[config.mk]
export PLATFORM = ihp-sg13g2
export DESIGN_NAME = seq_int_to_fp_converter
export DESIGN_NICKNAME = d
export VERILOG_FILES = /design/src/rtl/seq_int_to_fp_converter.sv
export SDC_FILE = /design/constraint.sdc
export NUM_CORES = 1
export LEC_CHECK = 0
export BUFFER_PORTS_ARGS = -buffer_cell sg13g2_buf_2
export CORE_UTILIZATION = 35
export DETAILED_ROUTE_END_ITERATION = 10
export GPL_TIMING_DRIVEN = 0
export PLACE_DENSITY = 0.56
export SLEW_MARGIN = 20
export SYNTH_ARGS = -nofsm -noshare
export SYNTH_HDL_FRONTEND = slang
export SYNTH_SLANG_ARGS = --single-unit
[constraint.sdc]
create_clock -name clk_i -period 4.3 [get_ports clk_i]
set_input_delay 0 -clock clk_i [delete_from_list [all_inputs] [get_ports clk_i]]
set_output_delay 0 -clock clk_i [all_outputs]
set_load 0.01 [all_outputs]
[src/rtl/seq_int_to_fp_converter.sv]
// ---------------------------------------------------------------------------
// seq_int_to_fp_converter
//
// Turns a 32-bit integer into an IEEE-754 single-precision value for the fp
// summator datapath. The leading one is found by shifting one bit per cycle,
// then a single round-to-nearest-even step builds the result. One conversion
// is in flight at a time, with a valid/ready handshake on each side.
//
// Ports
//   clk_i      : clock
//   rst_i      : asynchronous, active-high reset
//   int_i      : integer operand, sampled on the accept edge only
//   vld_i      : int_i is valid
//   rdy_o      : converter is idle and can accept (state decode)
//   answer_o   : registered result {sign, exp[7:0], mant[22:0]}
//   vld_o      : answer_o is valid (state decode)
//   rdy_i      : downstream takes the result
//
// Parameters
//   SIGNED_IN  : 1 = int_i is two's complement, 0 = int_i is unsigned
//
// state | meaning
// ------+-------------------------------------------------------------
// IDLE  | waiting for vld_i; captures sign, magnitude and exponent
// NORM  | shifts magnitude left until bit 31 is set, one bit per cycle
// ROUND | round-to-nearest-even on the normalised magnitude
// DONE  | answer_o valid, held until rdy_i
// ---------------------------------------------------------------------------
module seq_int_to_fp_converter #(
    parameter int SIGNED_IN = 1
) (
    input  logic        clk_i,
    input  logic        rst_i,
    input  logic [31:0] int_i,
    input  logic        vld_i,
    output logic        rdy_o,
    output logic [31:0] answer_o,
    output logic        vld_o,
    input  logic        rdy_i
);

    typedef enum logic [1:0] {
        IDLE  = 2'd0,
        NORM  = 2'd1,
        ROUND = 2'd2,
        DONE  = 2'd3
    } state_t;

    // 127 + 31: the exponent of a magnitude whose leading one is at bit 31
    localparam logic [7:0] EXP_START = 8'd158;

    state_t      state_q, state_d;
    logic [31:0] mag_q, mag_d;
    logic [7:0]  exp_q, exp_d;
    logic        sign_q, sign_d;
    logic [31:0] answer_q, answer_d;

    // Input capture terms
    logic        in_sign;
    logic [31:0] in_mag;

    // Rounding terms
    logic        rnd_guard;
    logic        rnd_sticky;
    logic        rnd_lsb;
    logic        rnd_up;
    logic [23:0] rnd_sum;
    logic [22:0] rnd_mant;
    logic [7:0]  rnd_exp;

    // -2^31 negates to itself, which is the correct unsigned magnitude 0x80000000
    assign in_sign = (SIGNED_IN != 0) ? int_i[31] : 1'b0;
    assign in_mag  = in_sign ? (~int_i + 32'd1) : int_i;

    // Bit 31 is the implicit one; bits 30:8 are the kept mantissa
    assign rnd_guard  = mag_q[7];
    assign rnd_sticky = |mag_q[6:0];
    assign rnd_lsb    = mag_q[8];
    assign rnd_up     = rnd_guard & (rnd_sticky | rnd_lsb);
    assign rnd_sum    = {1'b0, mag_q[30:8]} + {23'd0, rnd_up};

    // Carry out of the mantissa means 1.111..1 rounded to 10.000..0
    assign rnd_mant = rnd_sum[22:0];
    assign rnd_exp  = rnd_sum[23] ? (exp_q + 8'd1) : exp_q;

    always_ff @(posedge clk_i or posedge rst_i) begin
        if (rst_i) begin
            state_q  <= IDLE;
            mag_q    <= 32'd0;
            exp_q    <= 8'd0;
            sign_q   <= 1'b0;
            answer_q <= 32'd0;
        end else begin
            state_q  <= state_d;
            mag_q    <= mag_d;
            exp_q    <= exp_d;
            sign_q   <= sign_d;
            answer_q <= answer_d;
        end
    end

    always_comb begin
        state_d  = state_q;
        mag_d    = mag_q;
        exp_d    = exp_q;
        sign_d   = sign_q;
        answer_d = answer_q;

        case (state_q)
            IDLE: begin
                if (vld_i) begin
                    sign_d = in_sign;
                    mag_d  = in_mag;
                    exp_d  = EXP_START;
                    if (in_mag == 32'd0) begin
                        // Zero has no leading one; emit +0 directly
                        answer_d = 32'd0;
                        state_d  = DONE;
                    end else begin
                        state_d = NORM;
                    end
                end
            end

            NORM: begin
                // Magnitude is nonzero here, so at most 31 shifts occur and
                // exp never drops below 127
                if (mag_q[31]) begin
                    state_d = ROUND;
                end else begin
                    mag_d = {mag_q[30:0], 1'b0};
                    exp_d = exp_q - 8'd1;
                end
            end

            ROUND: begin
                answer_d = {sign_q, rnd_exp, rnd_mant};
                state_d  = DONE;
            end

            DONE: begin
                if (rdy_i) begin
                    state_d = IDLE;
                end
            end

            default: begin
                state_d = IDLE;
            end
        endcase
    end

    assign rdy_o    = (state_q == IDLE);
    assign vld_o    = (state_q == DONE);
    assign answer_o = answer_q;

endmodule

# Word level (Yosys, flattened, before mapping)
# Cells that the tools add are included.
# word_totals
reg_bits	75
latchBits	0
mem_bits_rw	0
romBits	0
out_inout_bits	34
mem_count	0
# classes
n_addsub	4
mul	0
div	0
magnitude_cmp	0
n_eq_ne	8
shifts	0
mux	16
bitwise	3
n_reduce_logical	10
# op_table
op	count
2-to-1 mux 32 bit	5
one-hot mux 32 bit (2 select lines)	2
adder 32 x 1 -> 32 bit, second input constant	1
logical NOT 32 bit	1
NOT 32 bit	1
adder 23 x 1 -> 24 bit	1
2-to-1 mux 8 bit	3
one-hot mux 8 bit (2 select lines)	1
AND reduction 3 bit	3
adder 8 x 1 -> 8 bit, second input constant	1
2-to-1 mux 2 bit	4
one-hot mux 2 bit (4 select lines)	1
subtractor 8 x 1 -> 8 bit, second input constant	1
OR reduction 7 bit	1
inequality test 2 bit, second input constant	3
equality test 2 bit, second input constant	2
inequality test 2 x 1 -> 1 bit, second input constant	2
AND reduction 2 bit	2
nonzero test 2 bit	2
equality test 2 x 1 -> 1 bit, second input constant	1
logical NOT 2 bit	1
bitwise AND 1 bit	1
OR 1 bit	1

# Depth between registers and ports, before layout
# Gate-level depths: netlist (run 1).
# logic_depth
depth_word	7
ltp_mapped	10

# Least setup slack after synthesis (run 1)
# OpenSTA, ideal clock, no wires.
# synth_timing
path_type	in2reg
start	in int_i[0]
end	reg answer_q[29], in the netlist answer_o[29]
t_arrival_ns	1.347
required_ns	4.175
slack_ns	2.829
cell_stages	7
n_path_buf	1
cell_sequence	nor4_2 nand4_1 o21ai_1 mux2_2 nor4_2 buf_8 o21ai_1
# synth_between
elab_chain_len	6
# synth_rtl
item	line_no	text
from (decl)	34	input logic [31:0] int_i,
NOT 32 bit	73	assign in_mag = in_sign ? (~int_i + 32'd1) : int_i;
adder 32 x 1 -> 32 bit	73	
2-to-1 mux 32 bit *	73	
logical NOT 32 bit *	115	if (in_mag == 32'd0) begin
inequality test 2 x 1 -> 1 bit (no source line) *	n/a	
AND reduction 3 bit (no source line) *	n/a	
to (signal assigned)	98	answer_q <= answer_d;
to (decl)	56	logic [31:0] answer_q, answer_d;
# Every way passes the cells marked *; elsewhere a longest branch is shown, timed or not.
# A chain may end at the register's enable or synchronous reset.

# Final worst setup path (run 1)
# layout_timing
start	in int_i[0]
end	reg answer_q[5], in the netlist answer_o[5]
# Same word-level chain as after synthesis.

==> results of run 1 <==
[what timing repair did]
item / CTS / global route
hold buffers: 28 / 0
setup endpoints to repair: 0 / 0
hold endpoints to repair: 29 / 0
[power by group through the flow]
stage                     clock network [mW]  registers [mW]  logic [mW]
after floorplan                            0            1.50       0.522
after global placement                     0            1.51       0.797
after detailed placement                   0            1.51       0.846
after CTS                              0.810            1.51       0.866
after global routing                   0.838            1.53       0.965
final                                  0.796            1.50       0.855
[routing by layer]
metal	track usage, %	up-vias
Metal5	0	-
Metal4	0.149	0
Metal3	11.7	75
Metal2	17.2	1991
Metal1	-	2303
[layout make-up]
class	instances	area share (%)
multi-input cells	402	39.5
flip-flops and latches	75	35.0
repair buffers	137	13.1
clock buffers	17	7.14
plain buffers	50	4.30
inverters	14	0.743
clock inverters	5	0.259
[Yosys cell counts (9+ instances only)]
cell	instances	area share, %
xor2_1	34	5.9
xnor2_1	23	4.0
a22oi_1	60	7.8
nand2_1	61	5.3
nor2_1	26	2.3
and2_1	9	0.98
nor4_1	20	2.6
o21ai_1	86	9.3
buf_1	42	3.7
dfrbpq_1	75	44
inv_1	13	0.85
nand3_1	13	1.4
[registers in the layout, summed over array words and instances, names as in the netlist]
name and count:
answer_o 32, mag_q 32, exp_q 8, state_q 2, sign_q 1
[worst max-delay path, cell delays in order]
cell	delay, ns
dlygate4sd3_1	0.36
buf_2	0.10
nor4_2	0.32
nand4_1	0.30
o21ai_1	0.24
mux2_2	0.23
nor4_2	0.46
buf_8	0.20
buf_1	0.17
o21ai_1	0.10
[final timing paths]
kind | end | depth (start not counted)
max | answer_o[5] | 10
min | mag_q[27] | 3
max reg2reg | answer_o[19] | 11
min reg2reg | sign_q | 2
max in group asynchronous | mag_q[22] | 5
min in group asynchronous | mag_q[24] | 3
[metrics by stage]
step	hold WS, ns	utilization [%]	worst slack [ns]
floorplan	0.125	-	2.79
global placement	0.228	38.5	2.20
detailed placement	0.238	39.8	2.03
CTS	0.00453	45.1	1.97
global route	0.0172	45.1	1.76
finish	0.00723	45.1	1.98
[cells by family after synthesis]
| group | share of synthesized area, % |
|---|---|
| simple gates | 20.0 |
| compound gates | 18.9 |
| flops | 44.0 |
| buf+inv | 6.35 |
| xor+xnor | 9.91 |
| mux | 0.891 |
==> flow_summary.json, run 1 <==
{
  "rsz0062_at_grt": "no",
  "fin_skew_ns": 0.00473,
  "fin_tns_setup_ns": 0,
  "mostFrequentLayoutCells": "o21ai_1, buf_1, dfrbpq_1",
  "drive_gt1_share_pct": 14.7,
  "dieArea_um2": 35900,
  "drtPass1Iterations": 4,
  "dieWidth_um": 189,
  "p_comb_share_pct": 27.1,
  "route.metal3.wl_mm": 8.59,
  "initial_core_util_pct": 35.8,
  "hold_path_class": "in2reg",
  "placedCellCount": 650,
  "clock_latency_ns": 0.29,
  "grtUsageTotal_pct": 7.10,
  "power_density_nw_per_um2": 300,
  "hold_path_startpoint": "int_i[27]",
  "critPathLaunch": "int_i[0]",
  "p_switching_mw": 0.872,
  "setup_viol": 0,
  "placeableCoreArea_um2": 23300,
  "switching_share_pct": 27.6,
  "relSlewSlack_pct": 76.6,
  "wire_per_inst_um": 26.5,
  "antenna_cells": 0,
  "clkSinkCount": 75,
  "ff2ff_setup_slack_ns": 2.55,
  "p_clk_share_pct": 25.2,
  "start_kind": "input pin",
  "fin_nets": 733,
  "cts_resized": 0,
  "io_buffers": 68,
  "tightest_slew_ns": 0.586,
  "crit_fanout": 8,
  "avgSynthCellArea_um2": 15.4,
  "root_buffer": "buf_8",
  "wl_mm": 18.6,
  "synth_seq_cells": 75,
  "power_mw": 3.15,
  "clkTransAtPathRegs_ns": 0.03,
  "post_drt_via_cell_ratio": 6.24,
  "violations": "fanout limit",
  "hpwl_mm": 14.5,
  "drv_fanout": 1,
  "tap_cells": 0,
  "syn_area_um2": 8350,
  "worstPathRequired_ns": 4.47,
  "n_fill_cell": 1442,
  "synth.distinct_cells": 36,
  "num_rows": 40,
  "cts_tree": "built",
  "p_int_mw": 2.28,
  "h-tree-depth": 4,
  "final_common_cell": "o21ai_1",
  "cts_buffer_depth": 2,
  "drc_errors": 0,
  "grt_max_degree": 17,
  "die_height_um": 189,
  "cts_inserted_buffers": 17,
  "wl_metal4_um": 336,
  "min_period_ns": 2.32,
  "fmax_ghz": 0.430,
  "overflow": 0,
  "ant_nets": 0,
  "antenna_found_initial": 0,
  "gp_congestion": 0.521,
  "routed.top_layer": "Metal4",
  "postCtsSetupBuffers": 0,
  "yosys_warnings": 1,
  "ys.flop_type": "dfrbpq_1",
  "areaGrowthSynthToFinish_pct": 25.7,
  "synthesis.instances": 541,
  "r2r_start": "mag_q[8]",
  "yosysSeqAreaShare_pct": 44.0,
  "finalCritPeriodShare_pct": 54.1,
  "worstSetupEndpointType": "flop",
  "first_global_vias": 4547,
  "wl_metal2_mm": 9.63,
  "synth_fp_nets": 577,
  "cp.arrival_ns": 2.49,
  "seq_area_um2": 3670,
  "finalMaxSlewViolations": 0,
  "p_seq_share_pct": 47.6,
  "layoutNonFillerInstCount": 700,
  "fin_area_um2": 10500,
  "maxCapViolCount": 0,
  "pin_count": 70,
  "multiInputGateArea_um2": 4150,
  "placed_cell_area_um2": 9260,
  "num_vias": 4369,
  "initialDrtViolationCount": 174,
  "status": "finished with violations",
  "hold_viol": 0,
  "ir_worst_vdd_mv": 3.39,
  "path_class": "in2reg",
  "leakagePower_nw": 861,
  "grt_first_pass_wirelength_mm": 29.3
}
Note: power is estimated with default switching activity, not from simulation.
==> inputs of run 2 (changes only) <==
--- a/config.mk
+++ b/config.mk
@@ -9,7 +9,7 @@
 export CORE_UTILIZATION = 35
 export DETAILED_ROUTE_END_ITERATION = 10
 export GPL_TIMING_DRIVEN = 0
-export PLACE_DENSITY = 0.56
+export PLACE_DENSITY = 0.58
 export SLEW_MARGIN = 20
 export SYNTH_ARGS = -nofsm -noshare
 export SYNTH_HDL_FRONTEND = slang
==> constraint.sdc (replaced) <==
create_clock -name clk_i -period 2.1 [get_ports clk_i]
set_input_delay 0 -clock clk_i [delete_from_list [all_inputs] [get_ports clk_i]]
set_output_delay 0 -clock clk_i [all_outputs]
set_load 0.01 [all_outputs]
==> flow_summary.json, run 2 (same netlist as run 1, synthesis figures left out) <==
{
  "grt_max_degree": 17,
  "dieWidth_um": 189,
  "num_rows": 40,
  "power_density_nw_per_um2": 616,
  "r2r_start": "mag_q[8]",
  "ir_worst_vdd_mv": 12.5,
  "tightest_slew_ns": 0.486,
  "io_buffers": 68,
  "pin_count": 70,
  "cts_resized": 0,
  "ant_nets": 0,
  "clock_latency_ns": 0.30,
  "route.metal3.wl_mm": 8.42,
  "hold_path_startpoint": "int_i[10]",
  "hold_path_class": "in2reg",
  "drtPass1Iterations": 4,
  "dieArea_um2": 35900,
  "wl_metal4_um": 306,
  "relSlewSlack_pct": 80.6,
  "wl_mm": 18.6,
  "areaGrowthSynthToFinish_pct": 25.9,
  "final_common_cell": "o21ai_1",
  "clkTransAtPathRegs_ns": 0.03,
  "first_global_vias": 4442,
  "hpwl_mm": 14.5,
  "initial_core_util_pct": 35.8,
  "die_height_um": 189,
  "crit_fanout": 8,
  "placeableCoreArea_um2": 23300,
  "antenna_found_initial": 0,
  "fin_skew_ns": 0.00460,
  "h-tree-depth": 4,
  "critPathLaunch": "int_i[7]",
  "gp_congestion": 0.517,
  "clkSinkCount": 75,
  "hold_viol": 0,
  "setup_viol": 0,
  "drive_gt1_share_pct": 14.9,
  "finalCritPeriodShare_pct": 86.2,
  "num_vias": 4404,
  "ff2ff_setup_slack_ns": 0.35,
  "antenna_cells": 0,
  "grt_first_pass_wirelength_mm": 29.0,
  "drv_fanout": 1,
  "cts_inserted_buffers": 17,
  "cts_buffer_depth": 2,
  "fmax_ghz": 0.552,
  "rsz0062_at_grt": "no",
  "fin_util_pct": 45.1,
  "initialDrtViolationCount": 273,
  "post_drt_via_cell_ratio": 6.29,
  "r2r_end": "answer_o[23]",
  "violations": "fanout limit",
  "drc_errors": 0,
  "mostFrequentLayoutCells": "o21ai_1, buf_1, dfrbpq_1",
  "status": "finished with violations",
  "root_buffer": "buf_8",
  "start_kind": "input pin",
  "rr_worst_depth": 11,
  "fin_nets": 733,
  "wire_per_inst_um": 26.6,
  "worstPathRequired_ns": 2.27,
  "fin_tns_setup_ns": 0,
  "cts_tree": "built",
  "leakagePower_nw": 865,
  "wl_metal2_mm": 9.87,
  "worstSetupEndpointType": "flop",
  "overflow": 0,
  "min_period_ns": 1.81,
  "grtUsageTotal_pct": 7.00,
  "maxCapViolCount": 0,
  "crit_end": "answer_o[4]",
  "tap_cells": 0,
  "finalMaxSlewViolations": 0,
  "path_class": "in2reg",
  "cp.arrival_ns": 1.98
}
## run 2: cell types whose count changed in the layout (fill, tap and decap cells not counted)
cell and delta:
buf_1 -1, buf_8 +1
## run 2: worst min-delay path by stage
stage | end | cells past startpoint
6_report | mag_q[10] | 3
5_1_grt | mag_q[21] | 3
4_1_cts | mag_q[21] | 3
3_5_place_dp | mag_q[3] | 3
3_3_place_gp | mag_q[13] | 3
2_1_floorplan | mag_q[0] | 2
## run 2: timing repair
item                                    CTS  global route
hold buffers                             28             0
setup buffers                             0             1
endpoints found under the hold margin    29             0
endpoints found under the setup margin    0            24
## run 2: per-layer routing
| metal | up-vias | global-route usage (%) | part of all wire (%) |
|---|---|---|---|
| Metal1 | 2299 | - | - |
| Metal5 | - | 0 | 0 |
| Metal4 | 0 | 0.161 | 1.6 |
| Metal3 | 73 | 11.3 | 45 |
| Metal2 | 2032 | 17.2 | 53 |
## run 2: critical path, cell delays in order
cell           delay [ns]
dlygate4sd3_1        0.38
buf_2                0.10
nor4_1               0.16
nand3b_1             0.18
buf_8                0.13
o21ai_1              0.15
mux2_2               0.23
nor4_2               0.17
buf_8                0.13
buf_8                0.08
buf_1                0.17
o21ai_1              0.11
## run 2: where the power goes
part	switching [mW]	internal, mW
Clock	0.486	1.15
Sequential	0.302	2.78
Combinational	1.01	0.745
Total	1.80	4.67
## run 2: metrics by stage
stage,hold WS [ns],worst slack [ns],std cells,power [mW],cell area (um^2)
global placement,0.232,0.0188,609,4.72,8970
finish,0.0150,0.289,700,6.48,10500
floorplan,0.125,0.588,541,4.13,8350
global route,0.0199,0.137,700,6.81,10500
detailed placement,0.233,-0.131,649,4.83,9260
CTS,0.00209,0.0165,699,6.51,10500
## run 2: layout make-up
cell class / instances / area (um^2)
Buffer: 50 / 452
Clock buffer: 17 / 749
Clock inverter: 5 / 27.2
Fill cell: 1415 / 12800
Inverter: 14 / 78.0
Multi-Input combinational cell: 402 / 4150
Sequential cell: 75 / 3670
Timing Repair Buffer: 137 / 1390
==> inputs of run 3 (changes only) <==
--- a/config.mk
+++ b/config.mk
@@ -6,10 +6,12 @@
 export NUM_CORES = 1
 export LEC_CHECK = 0
 export BUFFER_PORTS_ARGS = -buffer_cell sg13g2_buf_2
+export CORE_MARGIN = 25
 export CORE_UTILIZATION = 35
 export DETAILED_ROUTE_END_ITERATION = 10
 export GPL_TIMING_DRIVEN = 0
 export PLACE_DENSITY = 0.58
+export RECOVER_POWER = 50
 export SLEW_MARGIN = 20
 export SYNTH_ARGS = -nofsm -noshare
 export SYNTH_HDL_FRONTEND = slang
==> flow_summary.json, run 3 (same netlist as run 1, synthesis figures left out) <==
{
  "status": "finished with violations",
  "violations": "hold timing, fanout limit",
  "mostFrequentLayoutCells": "buf_1, o21ai_1, dfrbpq_1",
  "clkSinkCount": 75,
  "layoutNonFillerInstCount": 700,
  "grtUsageTotal_pct": 6.22,
  "drtPass1Iterations": 4,
  "drive_gt1_share_pct": 10.4,
  "antenna_found_initial": 0,
  "dieWidth_um": 204,
  "path_cells": "dlygate4sd3_1 > buf_2 > nor4_1 > nand3b_1 > buf_8 > o21ai_1 > mux2_2 > nor4_2 > buf_8 > buf_8 > buf_1 > o21ai_1",
  "tap_cells": 0,
  "drc_errors": 0,
  "fin_skew_ns": 0.0101,
  "cts_inserted_buffers": 17,
  "drv_fanout": 1,
  "ant_nets": 0,
  "clkTransAtPathRegs_ns": 0.03,
  "grt_first_pass_wirelength_mm": 29.9,
  "leakagePower_nw": 859,
  "cts_resized": 0,
  "ir_worst_vdd_mv": 4.79,
  "wire_per_inst_um": 27.6,
  "h-tree-depth": 4,
  "maxCapViolCount": 0,
  "worstPathRequired_ns": 2.27,
  "worst_hold_slack_ns": -0.000910,
  "slowest_delay_ns": 0.37,
  "tightest_slew_ns": 0.559,
  "relSlewSlack_pct": 77.7,
  "io_buffers": 68,
  "num_vias": 4385,
  "first_global_vias": 4441,
  "start_kind": "input pin",
  "place_ws_ns": -0.143,
  "placedCellCount": 650,
  "die_height_um": 204,
  "gp_congestion": 0.502,
  "worst_slack_ns": 0.270,
  "min_period_ns": 1.83,
  "initial_core_util_pct": 36.0,
  "fin_nets": 733,
  "final_common_cell": "buf_1",
  "cp.arrival_ns": 2.00,
  "setup_viol": 0,
  "num_rows": 40,
  "power_density_nw_per_um2": 615,
  "grt_max_degree": 17,
  "wl_mm": 19.3,
  "crit_fanout": 8,
  "areaGrowthSynthToFinish_pct": 25.1,
  "finalCritPeriodShare_pct": 87.1,
  "root_buffer": "buf_8",
  "rsz0062_at_grt": "no",
  "cp_top_family": "buffers and inverters",
  "finalMaxSlewViolations": 0,
  "cts_tree": "built",
  "initialDrtViolationCount": 251,
  "pin_count": 70,
  "antenna_cells": 0,
  "cpMostUsedCell": "buf_8",
  "post_drt_via_cell_ratio": 6.26,
  "fmax_ghz": 0.547,
  "overflow": 0,
  "hpwl_mm": 15.2,
  "worstSetupEndpointType": "flop",
  "hold_path_class": "in2reg",
  "slowest_stage": "dlygate4sd3_1",
  "clock_latency_ns": 0.30,
  "cts_buffer_depth": 2,
  "critPathBufInv": 6,
  "dieArea_um2": 41800,
  "placeableCoreArea_um2": 23200,
  "path_class": "in2reg",
  "hold_viol": 1
}
run 3: cell count changes in the layout (fill, tap and decap cells not counted):
cell / before / now
dlygate4sd3_1: 28 / 27
buf_2: 69 / 38
buf_1: 82 / 114
run 3: path summary, 6_finish.rpt:
kind                                      to  slack, ns  depth (start not counted)         from
worst max-delay path             answer_o[5]       0.27                         12    int_i[11]
worst min-delay path               mag_q[21]    -0.0009                          3    int_i[21]
worst max register to register  answer_o[23]       0.32                         11     mag_q[8]
worst min register to register   answer_o[2]       0.30                          2  answer_o[2]
max in group asynchronous          mag_q[22]       1.40                          5        rst_i
min in group asynchronous          mag_q[24]       0.12                          3        rst_i
run 3: final cells by class:
| cell class | count | area [um^2] |
|---|---|---|
| Sequential cell | 75 | 3670 |
| Multi-Input combinational cell | 402 | 4150 |
| Inverter | 14 | 78.0 |
| Fill cell | 1427 | 12800 |
| Clock buffer | 17 | 749 |
| Clock inverter | 5 | 27.2 |
| Timing Repair Buffer | 137 | 1320 |
| Buffer | 50 | 452 |
run 3: routing by layer:
| metal | vias up | wire length (um) | track usage [%] |
|---|---|---|---|
| Metal5 | - | 0 | 0 |
| Metal4 | 0 | 539 | 0.168 |
| Metal3 | 85 | 8870 | 10.2 |
| Metal2 | 1993 | 9920 | 15.0 |
| Metal1 | 2307 | - | - |
run 3: through the flow:
stage | cell area [um^2] | power (mW) | util [%] | TNS, ns
6_report | 10400 | 6.43 | 45.0 | 0
3_5_place_dp | 9260 | 4.84 | 39.9 | -2.97
2_1_floorplan | 8350 | 4.13 | - | 0
4_1_cts | 10500 | 6.52 | 45.1 | 0
3_3_place_gp | 8970 | 4.73 | 38.6 | 0
5_1_grt | 10400 | 6.80 | 45.0 | 0
run 3: repair_timing:
action	CTS	global route
endpoints found under the setup margin	0	24
hold buffers	27	0
setup buffers	0	1
hold endpoints to repair	28	0
run 3: report_power, final:
group / total [mW] / switching (mW) / internal [mW]
sequential: 3.07 / 0.290 / 2.78
clock: 1.64 / 0.490 / 1.14
combinational: 1.72 / 1.02 / 0.697
run 3: worst min-delay path, stage by stage:
cell and delay (ns):
buf_2 0.08, xor2_1 0.11, o21ai_1 0.06
